--- src/rtl/top_bar_pkg.sv ---
`default_nettype none
// ============================================================================
// Module      : top_bar_pkg
// Description : Shared types, constants and BCD helpers for the top-bar game
//               controller: FSM state encoding, two-digit BCD type, bonus
//               seconds and the saturating BCD increment/add functions.
// Revision    : 1.0 - initial release
// ============================================================================
package top_bar_pkg;

  typedef enum logic [2:0] {
    IDLE      = 3'd0,
    LOAD      = 3'd1,
    PLAY      = 3'd2,
    RESPAWN   = 3'd3,
    LEVEL_UP  = 3'd4,
    GAME_OVER = 3'd5,
    WIN       = 3'd6
  } state_t;

  // Two BCD digits: [1] = tens, [0] = units.
  typedef logic [1:0][3:0] bcd2_t;

  localparam logic [3:0] BONUS_SECONDS = 4'd5;

  // BCD increment that sticks at 99.
  function automatic bcd2_t bcd_inc(input bcd2_t v);
    bcd2_t r;
    r = v;
    if (v == 8'h99) begin
      r = v;
    end else if (v[0] == 4'd9) begin
      r[0] = 4'd0;
      r[1] = v[1] + 4'd1;
    end else begin
      r[0] = v[0] + 4'd1;
    end
    return r;
  endfunction

  // BCD add of a single digit (0..9), clamped to 99.
  function automatic bcd2_t bcd_add_sat(input bcd2_t a, input logic [3:0] b);
    logic [4:0] lo;
    logic [4:0] hi;
    bcd2_t      r;
    lo = {1'b0, a[0]} + {1'b0, b};
    hi = {1'b0, a[1]};
    if (lo > 5'd9) begin
      lo = lo - 5'd10;
      hi = hi + 5'd1;
    end
    if (hi > 5'd9) begin
      r = 8'h99;
    end else begin
      r[1] = hi[3:0];
      r[0] = lo[3:0];
    end
    return r;
  endfunction

endpackage
`default_nettype wire

--- src/rtl/top_bar_if.sv ---
`default_nettype none
// ============================================================================
// Module      : top_bar_if
// Description : Bus between the game controller and the BCD level timer.
//   out_of_time : timer terminal count (timer -> controller)
//   timer       : current BCD timer value (timer -> controller)
//   timer_load  : one-cycle load strobe (controller -> timer)
//   time_to_add : BCD value to load (controller -> timer)
// Modports    : master = controller side, slave = timer side
// Revision    : 1.0 - initial release
// ============================================================================
interface top_bar_if;
  import top_bar_pkg::*;

  logic  out_of_time;
  bcd2_t timer;
  logic  timer_load;
  bcd2_t time_to_add;

  modport master (
    input  out_of_time,
    input  timer,
    output timer_load,
    output time_to_add
  );

  modport slave (
    output out_of_time,
    output timer,
    input  timer_load,
    input  time_to_add
  );
endinterface
`default_nettype wire

--- src/rtl/top_bar_frame_pause_counter.sv ---
`default_nettype none
// ============================================================================
// Module      : frame_pause_counter
// Description : Counts startOfFrame pulses while clear is low; done fires
//               combinationally together with the PAUSE_FRAMES-th pulse so
//               the controller leaves the pause on that same edge.
//   clk, reset   : clock, synchronous active-high reset
//   clear        : hold counter at zero (high outside the pause states)
//   startOfFrame : one-cycle frame pulse
//   done         : final pulse of the pause seen this cycle
// Revision    : 1.0 - initial release
// ============================================================================
module frame_pause_counter #(
  parameter int PAUSE_FRAMES = 60
) (
  input  logic clk,
  input  logic reset,
  input  logic clear,
  input  logic startOfFrame,
  output logic done
);

  localparam int CNT_W = (PAUSE_FRAMES > 1) ? $clog2(PAUSE_FRAMES) : 1;
  localparam logic [CNT_W-1:0] LAST = CNT_W'(PAUSE_FRAMES - 1);

  logic [CNT_W-1:0] cnt_q;
  logic [CNT_W-1:0] cnt_d;
  logic             at_last;

  assign at_last = (cnt_q == LAST);
  assign done    = ~clear & startOfFrame & at_last;

  always_comb begin
    cnt_d = cnt_q;
    if (clear) begin
      cnt_d = '0;
    end else if (startOfFrame) begin
      cnt_d = at_last ? '0 : cnt_q + 1'b1;
    end
  end

  always_ff @(posedge clk) begin
    if (reset) begin
      cnt_q <= '0;
    end else begin
      cnt_q <= cnt_d;
    end
  end

endmodule
`default_nettype wire

--- src/rtl/top_bar_ctrl.sv ---
`default_nettype none
// ============================================================================
// Module      : top_bar_ctrl
// Description : Game-flow controller for the top status bar: hearts, BCD
//               level number, timer reload and game state.
//   clk, reset        : clock, synchronous active-high reset
//   startOfFrame      : frame pulse, paces respawn/level-up pauses
//   start_game        : starts a game from IDLE, GAME_OVER or WIN
//   hit, level_complete, bonus_req : game event pulses (honoured in PLAY)
//   tbus              : timer bus (out_of_time, timer in; timer_load,
//                       time_to_add out)
//   num_of_hearts, level_num, playing, game_over, game_won : registered status
// Config      : define TOP_BAR_BONUS_TIME_EN to enable bonus-time loads
// Revision    : 1.0 - initial release
// ============================================================================
module top_bar_ctrl
  import top_bar_pkg::*;
#(
  parameter int    START_HEARTS = 3,
  parameter bcd2_t LEVEL_TIME   = 8'h30,
  parameter bcd2_t MAX_LEVEL    = 8'h09,
  parameter int    PAUSE_FRAMES = 60
) (
  input  logic             clk,
  input  logic             reset,
  input  logic             startOfFrame,
  input  logic             start_game,
  input  logic             hit,
  input  logic             level_complete,
  input  logic             bonus_req,
  top_bar_if.master        tbus,
  output logic [1:0]       num_of_hearts,
  output bcd2_t            level_num,
  output logic             playing,
  output logic             game_over,
  output logic             game_won
);

  localparam logic [1:0] HEARTS_INIT = 2'(START_HEARTS);
  localparam bcd2_t      LEVEL_INIT  = 8'h01;

  state_t     state_q, state_d;
  logic [1:0] hearts_q, hearts_d;
  bcd2_t      level_q, level_d;
  bcd2_t      time_to_add_q, time_to_add_d;
  logic       timer_load_q;
  logic       playing_q, game_over_q, game_won_q;
  logic       bonus_load;
  logic       heart_loss;
  logic       pause_clear;
  logic       pause_done;

  // Counter is held clear everywhere except the two pause states, so it
  // always starts from zero on entry.
  assign pause_clear = (state_q != RESPAWN) && (state_q != LEVEL_UP);

  frame_pause_counter #(
    .PAUSE_FRAMES (PAUSE_FRAMES)
  ) u_pause (
    .clk          (clk),
    .reset        (reset),
    .clear        (pause_clear),
    .startOfFrame (startOfFrame),
    .done         (pause_done)
  );

  // A simultaneous hit and timeout costs a single heart.
  assign heart_loss = hit | tbus.out_of_time;

`ifndef TOP_BAR_BONUS_TIME_EN
  logic unused_bonus;
  assign unused_bonus = ^{bonus_req, tbus.timer};
`endif

  always_comb begin
    state_d       = state_q;
    hearts_d      = hearts_q;
    level_d       = level_q;
    time_to_add_d = time_to_add_q;
    bonus_load    = 1'b0;
    case (state_q)
      IDLE, GAME_OVER, WIN: begin
        if (start_game) begin
          state_d  = LOAD;
          hearts_d = HEARTS_INIT;
          level_d  = LEVEL_INIT;
        end
      end
      LOAD: state_d = PLAY;
      PLAY: begin
        // level_complete wins over a same-cycle heart loss.
        if (level_complete) begin
          if (level_q == MAX_LEVEL) begin
            state_d = WIN;
          end else begin
            level_d = bcd_inc(level_q);
            state_d = LEVEL_UP;
          end
        end else if (heart_loss) begin
          hearts_d = hearts_q - 2'd1;
          state_d  = (hearts_d == 2'd0) ? GAME_OVER : RESPAWN;
        end
`ifdef TOP_BAR_BONUS_TIME_EN
        else if (bonus_req) begin
          time_to_add_d = bcd_add_sat(tbus.timer, BONUS_SECONDS);
          bonus_load    = 1'b1;
        end
`endif
      end
      RESPAWN, LEVEL_UP: begin
        if (pause_done) state_d = LOAD;
      end
      default: state_d = IDLE;
    endcase
    if (state_d == LOAD) time_to_add_d = LEVEL_TIME;
  end

  // Outputs are registered from the next state so they line up with state_q.
  always_ff @(posedge clk) begin
    if (reset) begin
      state_q       <= IDLE;
      hearts_q      <= HEARTS_INIT;
      level_q       <= LEVEL_INIT;
      time_to_add_q <= LEVEL_TIME;
      timer_load_q  <= 1'b0;
      playing_q     <= 1'b0;
      game_over_q   <= 1'b0;
      game_won_q    <= 1'b0;
    end else begin
      state_q       <= state_d;
      hearts_q      <= hearts_d;
      level_q       <= level_d;
      time_to_add_q <= time_to_add_d;
      timer_load_q  <= (state_d == LOAD) | bonus_load;
      playing_q     <= (state_d == PLAY);
      game_over_q   <= (state_d == GAME_OVER);
      game_won_q    <= (state_d == WIN);
    end
  end

  assign tbus.timer_load  = timer_load_q;
  assign tbus.time_to_add = time_to_add_q;
  assign num_of_hearts    = hearts_q;
  assign level_num        = level_q;
  assign playing          = playing_q;
  assign game_over        = game_over_q;
  assign game_won         = game_won_q;

endmodule
`default_nettype wire

--- src/flat_wrapper.sv ---
// flat-port wrapper written by rule: the top's interface ports become plain ports
module top_bar_ctrl_flat import top_bar_pkg::*;
#(
  parameter int    START_HEARTS = 3,
  parameter bcd2_t LEVEL_TIME   = 8'h30,
  parameter bcd2_t MAX_LEVEL    = 8'h09,
  parameter int    PAUSE_FRAMES = 60
)
  (clk, reset, startOfFrame, start_game, hit, level_complete, bonus_req, num_of_hearts, level_num, playing, game_over, game_won, tbus_out_of_time, tbus_timer, tbus_timer_load, tbus_time_to_add);
  top_bar_if tbus_i ();
  input  logic clk;
  input  logic reset;
  input  logic startOfFrame;
  input  logic start_game;
  input  logic hit;
  input  logic level_complete;
  input  logic bonus_req;
  output logic [1:0] num_of_hearts;
  output bcd2_t level_num;
  output logic playing;
  output logic game_over;
  output logic game_won;
  input wire logic [$bits(tbus_i.out_of_time)-1:0] tbus_out_of_time;
  input wire logic [$bits(tbus_i.timer)-1:0] tbus_timer;
  output wire logic [$bits(tbus_i.timer_load)-1:0] tbus_timer_load;
  output wire logic [$bits(tbus_i.time_to_add)-1:0] tbus_time_to_add;
  assign tbus_i.out_of_time = tbus_out_of_time;
  assign tbus_i.timer = tbus_timer;
  assign tbus_timer_load = tbus_i.timer_load;
  assign tbus_time_to_add = tbus_i.time_to_add;
  top_bar_ctrl #(.START_HEARTS(START_HEARTS), .LEVEL_TIME(LEVEL_TIME), .MAX_LEVEL(MAX_LEVEL), .PAUSE_FRAMES(PAUSE_FRAMES)) u_core (.clk(clk), .reset(reset), .startOfFrame(startOfFrame), .start_game(start_game), .hit(hit), .level_complete(level_complete), .bonus_req(bonus_req), .tbus(tbus_i), .num_of_hearts(num_of_hearts), .level_num(level_num), .playing(playing), .game_over(game_over), .game_won(game_won));
endmodule
--- config.mk ---
export PLATFORM = asap7
export DESIGN_NAME = top_bar_ctrl_flat
export DESIGN_NICKNAME = d
export VERILOG_FILES = /design/src/rtl/top_bar_pkg.sv /design/src/rtl/top_bar_if.sv /design/src/rtl/top_bar_frame_pause_counter.sv /design/src/rtl/top_bar_ctrl.sv /design/src/flat_wrapper.sv
export SDC_FILE = /design/constraint.sdc
export NUM_CORES = 1
export LEC_CHECK = 0
export ABC_CLOCK_PERIOD_IN_PS = 310
export BUFFER_PORTS_ARGS = -buffer_cell BUFx2_ASAP7_75t_R
export CAP_MARGIN = 25
export CORE_ASPECT_RATIO = 0.8
export CORE_MARGIN = 1.5
export CORE_UTILIZATION = 45
export CORNER = TC
export CTS_BUF_LIST = BUFx16f_ASAP7_75t_R
export DETAILED_ROUTE_END_ITERATION = 8
export PLACE_DENSITY = 0.71
export REMOVE_ABC_BUFFERS = 1
export SYNTH_ARGS = -nofsm -noshare
export SYNTH_HDL_FRONTEND = slang
export SYNTH_SLANG_ARGS = --single-unit
--- constraint.sdc ---
# times in ps, capacitances in fF
create_clock -name clk -period 310 [get_ports clk]
set_input_delay 46.5 -clock clk [delete_from_list [all_inputs] [get_ports clk]]
set_output_delay 46.5 -clock clk [all_outputs]
set_load 2 [all_outputs]
==> metrics.cfg, run 1 <==
[synth]
netlist_area_um2 = 21.6
ys_seq_area_frac = 0.310
async_flop_share = 0
syn_inst = 186
synth.distinct_cells = 32
synth_comb_area_leader = simple AND/OR/NAND/NOR gates
yosys.area_share.simple = 0.323
synth_top_area_cell = DFFHQNx1
synth-main-ff-cell = DFFHQNx1
synth_compound_area_frac = 0.197
ys_warn_count = 1
yosysTopAreaCellShare = 0.310
synth_xor_area_frac = 0.0445
synth_fa_ha_area_frac = 0
ys_ff_latch = 23
avgSynthCellArea_um2 = 0.116
ys_top_cells_by_area = DFFHQNx1 31%, OA21x2 6.1%, INVx1 5.5%, AO21x1 4.9%, OR3x1 4.9%

[timing]
setup_viol = 0
layout_min_cycle_time_ps = 271
worst_slew_pin_slew_ps = 62.3
setup_slack_ps = 39.3
min_period_over_period = 0.873
hold_violations = 0
fin_hold_ws_ps = 42.2
relSlewSlack = 0.805
finClkSkew_ps = 2.23
rsz0062_at_grt = false
drv_slew = 0
setup_tns_ps = 0
fmax_ghz = 3.69

[drt]
routed_wl_um = 376
m3WireLength_um = 152
m2_length_um = 170
drt_iter0_markers = 32
ant_nets = 0
wl_per_cell_um = 1.48
dr.pass1.iters = 4
drc = 0
post_drt_via_cell_ratio = 6.17
routed-wl-m4_um = 39
vias = 1566

[worst_hold_path]
min_to = u_core.level_num[1]
min_path_cells = 2
hp-class = in2reg
min_from = reset

[finish]
layout_common_cells = 27 x INVx1, 23 x DFFHQNx1, 20 x BUFx2
final_common_cell = INVx1
area_growth_pct = 16.1
postLayoutCellArea_um2 = 25.1
stdcell_count = 254
drive_gt1_frac = 0.367
num_antenna_cells = 0
layout.nets = 227
fin_util = 0.548

[pwr]
peakVddDrop_v = 0.00416
powerDensity_nw_per_um2 = 11600
p_leak_nw = 24.2
totalPowerFinal_mw = 0.292

[critical_path]
r2r_start = u_core.state_q[1]
r2r-end = u_core.level_num[5]
crit_path_end_kind = flip-flop
worstPathMaxFanout = 6
cp-start-kind = flip-flop
worstPathRequired_ps = 337
cp_data_arrival_time_ps = 297
r2r_cells = 6
crit_type = reg2reg
ff2ff_setup_slack_ps = 39

[place]
post-place-ws_ps = 36.4
io_buffers = 20
dp.cells = 250
hpwl_um = 300
place_area_um2 = 24.1
place_congestion = 0.494

[clocking]
cts.clk_slew.worst_paths_ps = 12
cts_resized = 0
htree_levels = 1
clk_path_buf_depth = 2
cts_buffers = 3
postCtsSetupBuffers = 0
holdBufCountCts = 0
cts_tree = built
clk_latency_ps = 37
cts_sinks = 23
cts_root_buf = BUFx16f

[floorplan]
num_rows = 22
core_area_um2 = 45.9
fp.dieArea_um2 = 98.9
die_w_um = 10.8
die_h_um = 9.20
start_util = 0.472
ios = 38

[global_routing]
gr-total-overflow = 0
grt_pass1_wl_um = 630
first_global_vias = 1376
grt_start_max_net_pins = 16
track_usage = 0.0480

[outcome]
outcome = complete, no violations

[flow_run]
max_cap_viol_count = 0

==> worst max-delay path, cell delays in order, from the launching register on <==
cell	delay, ps
DFFHQNx1	68
INVx4	16
OR3x1	38
AOI21x1	37
OR2x6	37
AND5x1	41
OA21x2	22
==> cells in the mapped netlist (4+ instances only) <==
master    count
OA21x2       13
AO21x1       12
NAND2x1      11
AND2x2        9
DFFHQNx1     23
AND3x1        6
BUFx2        11
XNOR2x2       5
NOR2x1       10
OA211x2       7
INVx1        27
OR3x1        12
AND4x1        5
OR5x1         4
==> state kept, by name, indices dropped and copies added, names as in the netlist <==
signal                  cells
u_core.num_of_hearts        2
u_core.playing              1
u_core.state_q              3
u_core.game_over            1
u_core.tbus.timer_load      1
u_core.game_won             1
u_core.level_num            8
u_core.u_pause.cnt_q        6
==> per-layer routing <==
layer	GRT usage	share of wire
M2	0.119	0.45
M3	0.0786	0.40
M4	0.0262	0.10
M5	0.0137	0.037
M6	0	0
M7	0	0
==> worst max path at each step <==
stage                      startpoint                   to  slack (ps)  cells past startpoint
floorplan           u_core.state_q[1]  u_core.level_num[5]          29                      6
global placement    u_core.state_q[1]  u_core.level_num[5]          37                      6
detailed placement  u_core.state_q[1]  u_core.level_num[5]          36                      6
CTS                 u_core.state_q[1]  u_core.level_num[5]          41                      6
global route        u_core.state_q[1]  u_core.level_num[5]          32                      6
finish              u_core.state_q[1]  u_core.level_num[5]          39                      6
==> cells by family after synthesis <==
logic type / count (synthesis)
xor+xnor: 6
simple gates: 71
other cells: 2
flops: 23
buf+inv: 44
compound gates: 40
==> final cells by class <==
| class | instances | area (µm²) |
|---|---|---|
| tie | 8 | 0.350 |
| clock buffer | 3 | 0.962 |
| inverter | 30 | 1.39 |
| fill | 253 | 20.7 |
| tap | 44 | 1.28 |
| multi-input combinational | 117 | 12.2 |
| timing repair buffer | 28 | 2.16 |
| sequential | 23 | 6.71 |
| clock inverter | 1 | 0.0583 |
==> power breakdown <==
group	total [mW]	internal (mW)	switching (mW)
clock network	0.100	0.0679	0.0325
logic	0.0880	0.0419	0.0460
registers	0.103	0.0983	0.00489
total	0.292	0.208	0.0834
(Power assumes the default switching activity.)
==> run 2, diff against run 1 <==
PLACE_DENSITY = 0.72   (was 0.71)
SYNTH_HIERARCHICAL = 1   (was not set)
SYNTH_MINIMUM_KEEP_SIZE = 0   (was not set)
==> run 2 against run 1 <==
The run now ends with negative setup slack unresolved; highest routed layer unchanged; utilization is 3.5 points higher; via count grew 1.1%; sequential share of layout area increased by 0.54 points.
==> metrics.cfg, run 2 <==
[outcome]
outcome = finished with violations
violations = negative setup slack

[critical_path]
worst-path-buf-inv = 3  ; +2
cp-start-kind = flip-flop
worstPathMaxFanout = 3  ; -3
cp_data_arrival_time_ps = 358  ; +60 ps
worstPathRequired_ps = 343  ; +6 ps
max_stage_delay_ps = 58  ; -10 ps
path_cells = INVx1 -> AND3x1 -> NOR2x1 -> OR4x1 -> OR3x1 -> INVx1 -> INVx1 -> OA211x2 -> OR2x2 -> OR3x1 -> AND2x2
crit_slowest_cell = DFFHQNx1
cp_top_family = simple AND/OR/NAND/NOR gates
crit_type = reg2reg
crit_top_cell = INVx1
crit_path_end_kind = flip-flop

[clocking]
clk_latency_ps = 37  ; about the same
cts_buffers = 3  ; unchanged
cts_resized = 0  ; unchanged
cts.clk_slew.worst_paths_ps = 11  ; about the same
cts_root_buf = BUFx16f
htree_levels = 1  ; unchanged
clk_path_buf_depth = 2  ; unchanged
holdBufCountCts = 0  ; unchanged
cts_sinks = 23  ; unchanged
cts_tree = built

[floorplan]
num_rows = 21  ; -4.5%
fp.dieArea_um2 = 94.7  ; -4.3%
die_h_um = 9.01  ; -2.1%
ios = 38  ; unchanged
core_area_um2 = 42.3  ; -7.9%
die_w_um = 10.5  ; -2.2%
start_util = 0.481  ; +0.00896

[finish]
area_growth_pct = 21.2
nFillCells = 224  ; -11%
postLayoutCellArea_um2 = 24.6  ; -2.0%
layout_common_cells = 29 x INVx1, 23 x DFFHQNx1, 20 x BUFx2
final_common_cell = INVx1
largest_register_ffs = 8  ; unchanged
layout.nets = 227  ; unchanged
fin_util = 0.583  ; +0.0351
drive_gt1_frac = 0.362  ; -0.00476
num_antenna_cells = 0  ; unchanged
stdcell_count = 252  ; -0.79%

[synth]
synth_common_cells = 28 x INVx1, 23 x DFFHQNx1, 13 x AO21x1, 12 x OR3x1, 10 x AND3x1
netlist_area_um2 = 20.3  ; -6.1%
yosysMostFrequentCell = INVx1
ys_top_cells_by_area = DFFHQNx1 33%, INVx1 6.0%, AO21x1 5.6%, OR3x1 5.2%, AND3x1 4.3%
yosysTopAreaCellShare = 0.330  ; +0.0202
ys_warn_count = 34  ; +33
avgSynthCellArea_um2 = 0.115  ; -0.80%
async_flop_share = 0  ; unchanged
synth-main-ff-cell = DFFHQNx1
ys_ff_latch = 23  ; unchanged
synth_top_area_cell = DFFHQNx1
ys_seq_area_frac = 0.330  ; +0.0202
synth.distinct_cells = 37  ; +16%
syn_inst = 176  ; -5.4%

[timing]
relSlewSlack = 0.753  ; -0.0521
finClkSkew_ps = 2.03  ; -0.198 ps
setup_tns_ps = -51.2  ; -51.2 ps
hold_violations = 0  ; unchanged
rsz0062_at_grt = true
setup_slack_ps = -15.0  ; -54.3 ps
fmax_ghz = 3.08  ; -17%
setup_viol = 5  ; +5
min_period_over_period = 1.05  ; +0.175
worst_slew_pin_slew_ps = 78.9  ; +16.7 ps
drv_slew = 0  ; unchanged
layout_min_cycle_time_ps = 325  ; +54.3 ps

[drt]
drt_iter0_markers = 22  ; -31%
drc = 0  ; unchanged
vias = 1583  ; +1.1%
ant_nets = 0  ; unchanged
wl_per_cell_um = 1.48  ; +0.26%
post_drt_via_cell_ratio = 6.28  ; +1.9%
routed_wl_um = 374  ; -0.53%
dr.pass1.iters = 2  ; -2

[pwr]
p_leak_nw = 24.3  ; +0.22%
seqPwrFrac = 0.399  ; +0.045
p_switching_mw = 0.0576  ; -31%
peakVddDrop_v = 0.00350  ; -16%
totalPowerFinal_mw = 0.241  ; -18%
p_int_mw = 0.183  ; -12%
comb_power_share = 0.189  ; -0.113
powerDensity_nw_per_um2 = 9770  ; -16%
p_sw_frac = 0.239  ; -0.0466
clockPowerShare = 0.412  ; +0.068

[flow_run]
max_cap_viol_count = 0  ; unchanged

[global_routing]
gr-total-overflow = 0  ; unchanged
track_usage = 0.0481  ; +0.0000499
grt_pass1_wl_um = 601  ; -4.6%
grt_start_max_net_pins = 13  ; -3
first_global_vias = 1411  ; +2.5%

[place]
place_congestion = 0.516  ; +4.6%
io_buffers = 20  ; unchanged
place_area_um2 = 23.2  ; -3.8%
dp.cells = 243  ; -2.8%
hpwl_um = 299  ; about the same

[worst_hold_path]
hp-class = in2reg

==> run 2: layout make-up <==
type                       count  area [µm²]  share of cell area
clock buffer                   3       0.962              0.0391
clock inverter                 1      0.0437             0.00178
inverter                      30        1.34              0.0545
multi-input combinational    108        11.1               0.449
sequential                    23        6.71               0.272
tap                           42        1.22              0.0497
tie                            8       0.350              0.0142
timing repair buffer          37        2.95               0.120
==> run 2: kinds of logic (layout without fill, tap and decap cells) <==
family          after synthesis  after routing  share of synthesized area
xor+xnor                      2              2                     0.0165
other cells                   2              8                    0.00431
flops                        23             23                      0.330
compound gates               35             35                      0.188
simple gates                 71             71                      0.340
buf+inv                      43             71                      0.121
==> run 2: path summary, 6_finish.rpt <==
path / from / to / slack, ps / cells after the start
max: u_core/state_q[2] / u_core/state_q[1] / -15 / 11
min: startOfFrame / u_core/u_pause/cnt_q[0] / 43 / 2
max reg2reg: u_core/state_q[2] / u_core/state_q[1] / -15 / 11
min reg2reg: u_core/u_pause/cnt_q[4] / u_core/u_pause/cnt_q[4] / 79 / 2
==> run 2: through the flow <==
step	setup slack (ps)	hold WS, ps
after floorplan	-55.9	52.2
final	-15.0	42.7
after CTS	-15.3	41.9
after global placement	-17.9	76.5
after global routing	-23.9	42.1
after detailed placement	-15.9	78.0
==> run 2: per-layer routing <==
| metal | part of all wire | GRT usage | vias to the layer above | wire length, µm |
|---|---|---|---|---|
| M7 | 0 | 0 | - | 0 |
| M1 | - | - | 651 | - |
| M4 | 0.12 | 0.0319 | 15 | 45 |
| M2 | 0.42 | 0.109 | 823 | 157 |
| M5 | 0.032 | 0.0124 | 0 | 12 |
| M6 | 0 | 0 | 0 | 0 |
| M3 | 0.43 | 0.0836 | 94 | 159 |
==> run 2: timing repair <==
item,in CTS,in global routing
setup buffers,3,2
endpoints found under the setup margin,5,5
pin swaps,9,6
==> run 2: power by group through the flow <==
stage	registers, mW	logic [mW]	clock network, mW
after global placement	0.0979	0.0425	0
after detailed placement	0.0980	0.0431	0
final	0.0960	0.0454	0.0992
after CTS	0.0960	0.0445	0.100
after global routing	0.0960	0.0475	0.103
after floorplan	0.0993	0.0297	0
==> run 2: worst reg2reg max path: stages (launching register included) <==
cell	delay (ps)
DFFHQNx1	58
INVx1	18
AND3x1	28
NOR2x1	15
OR4x1	34
OR3x1	29
INVx1	12
INVx1	11
OA211x2	31
OR2x2	27
OR3x1	35
AND2x2	24
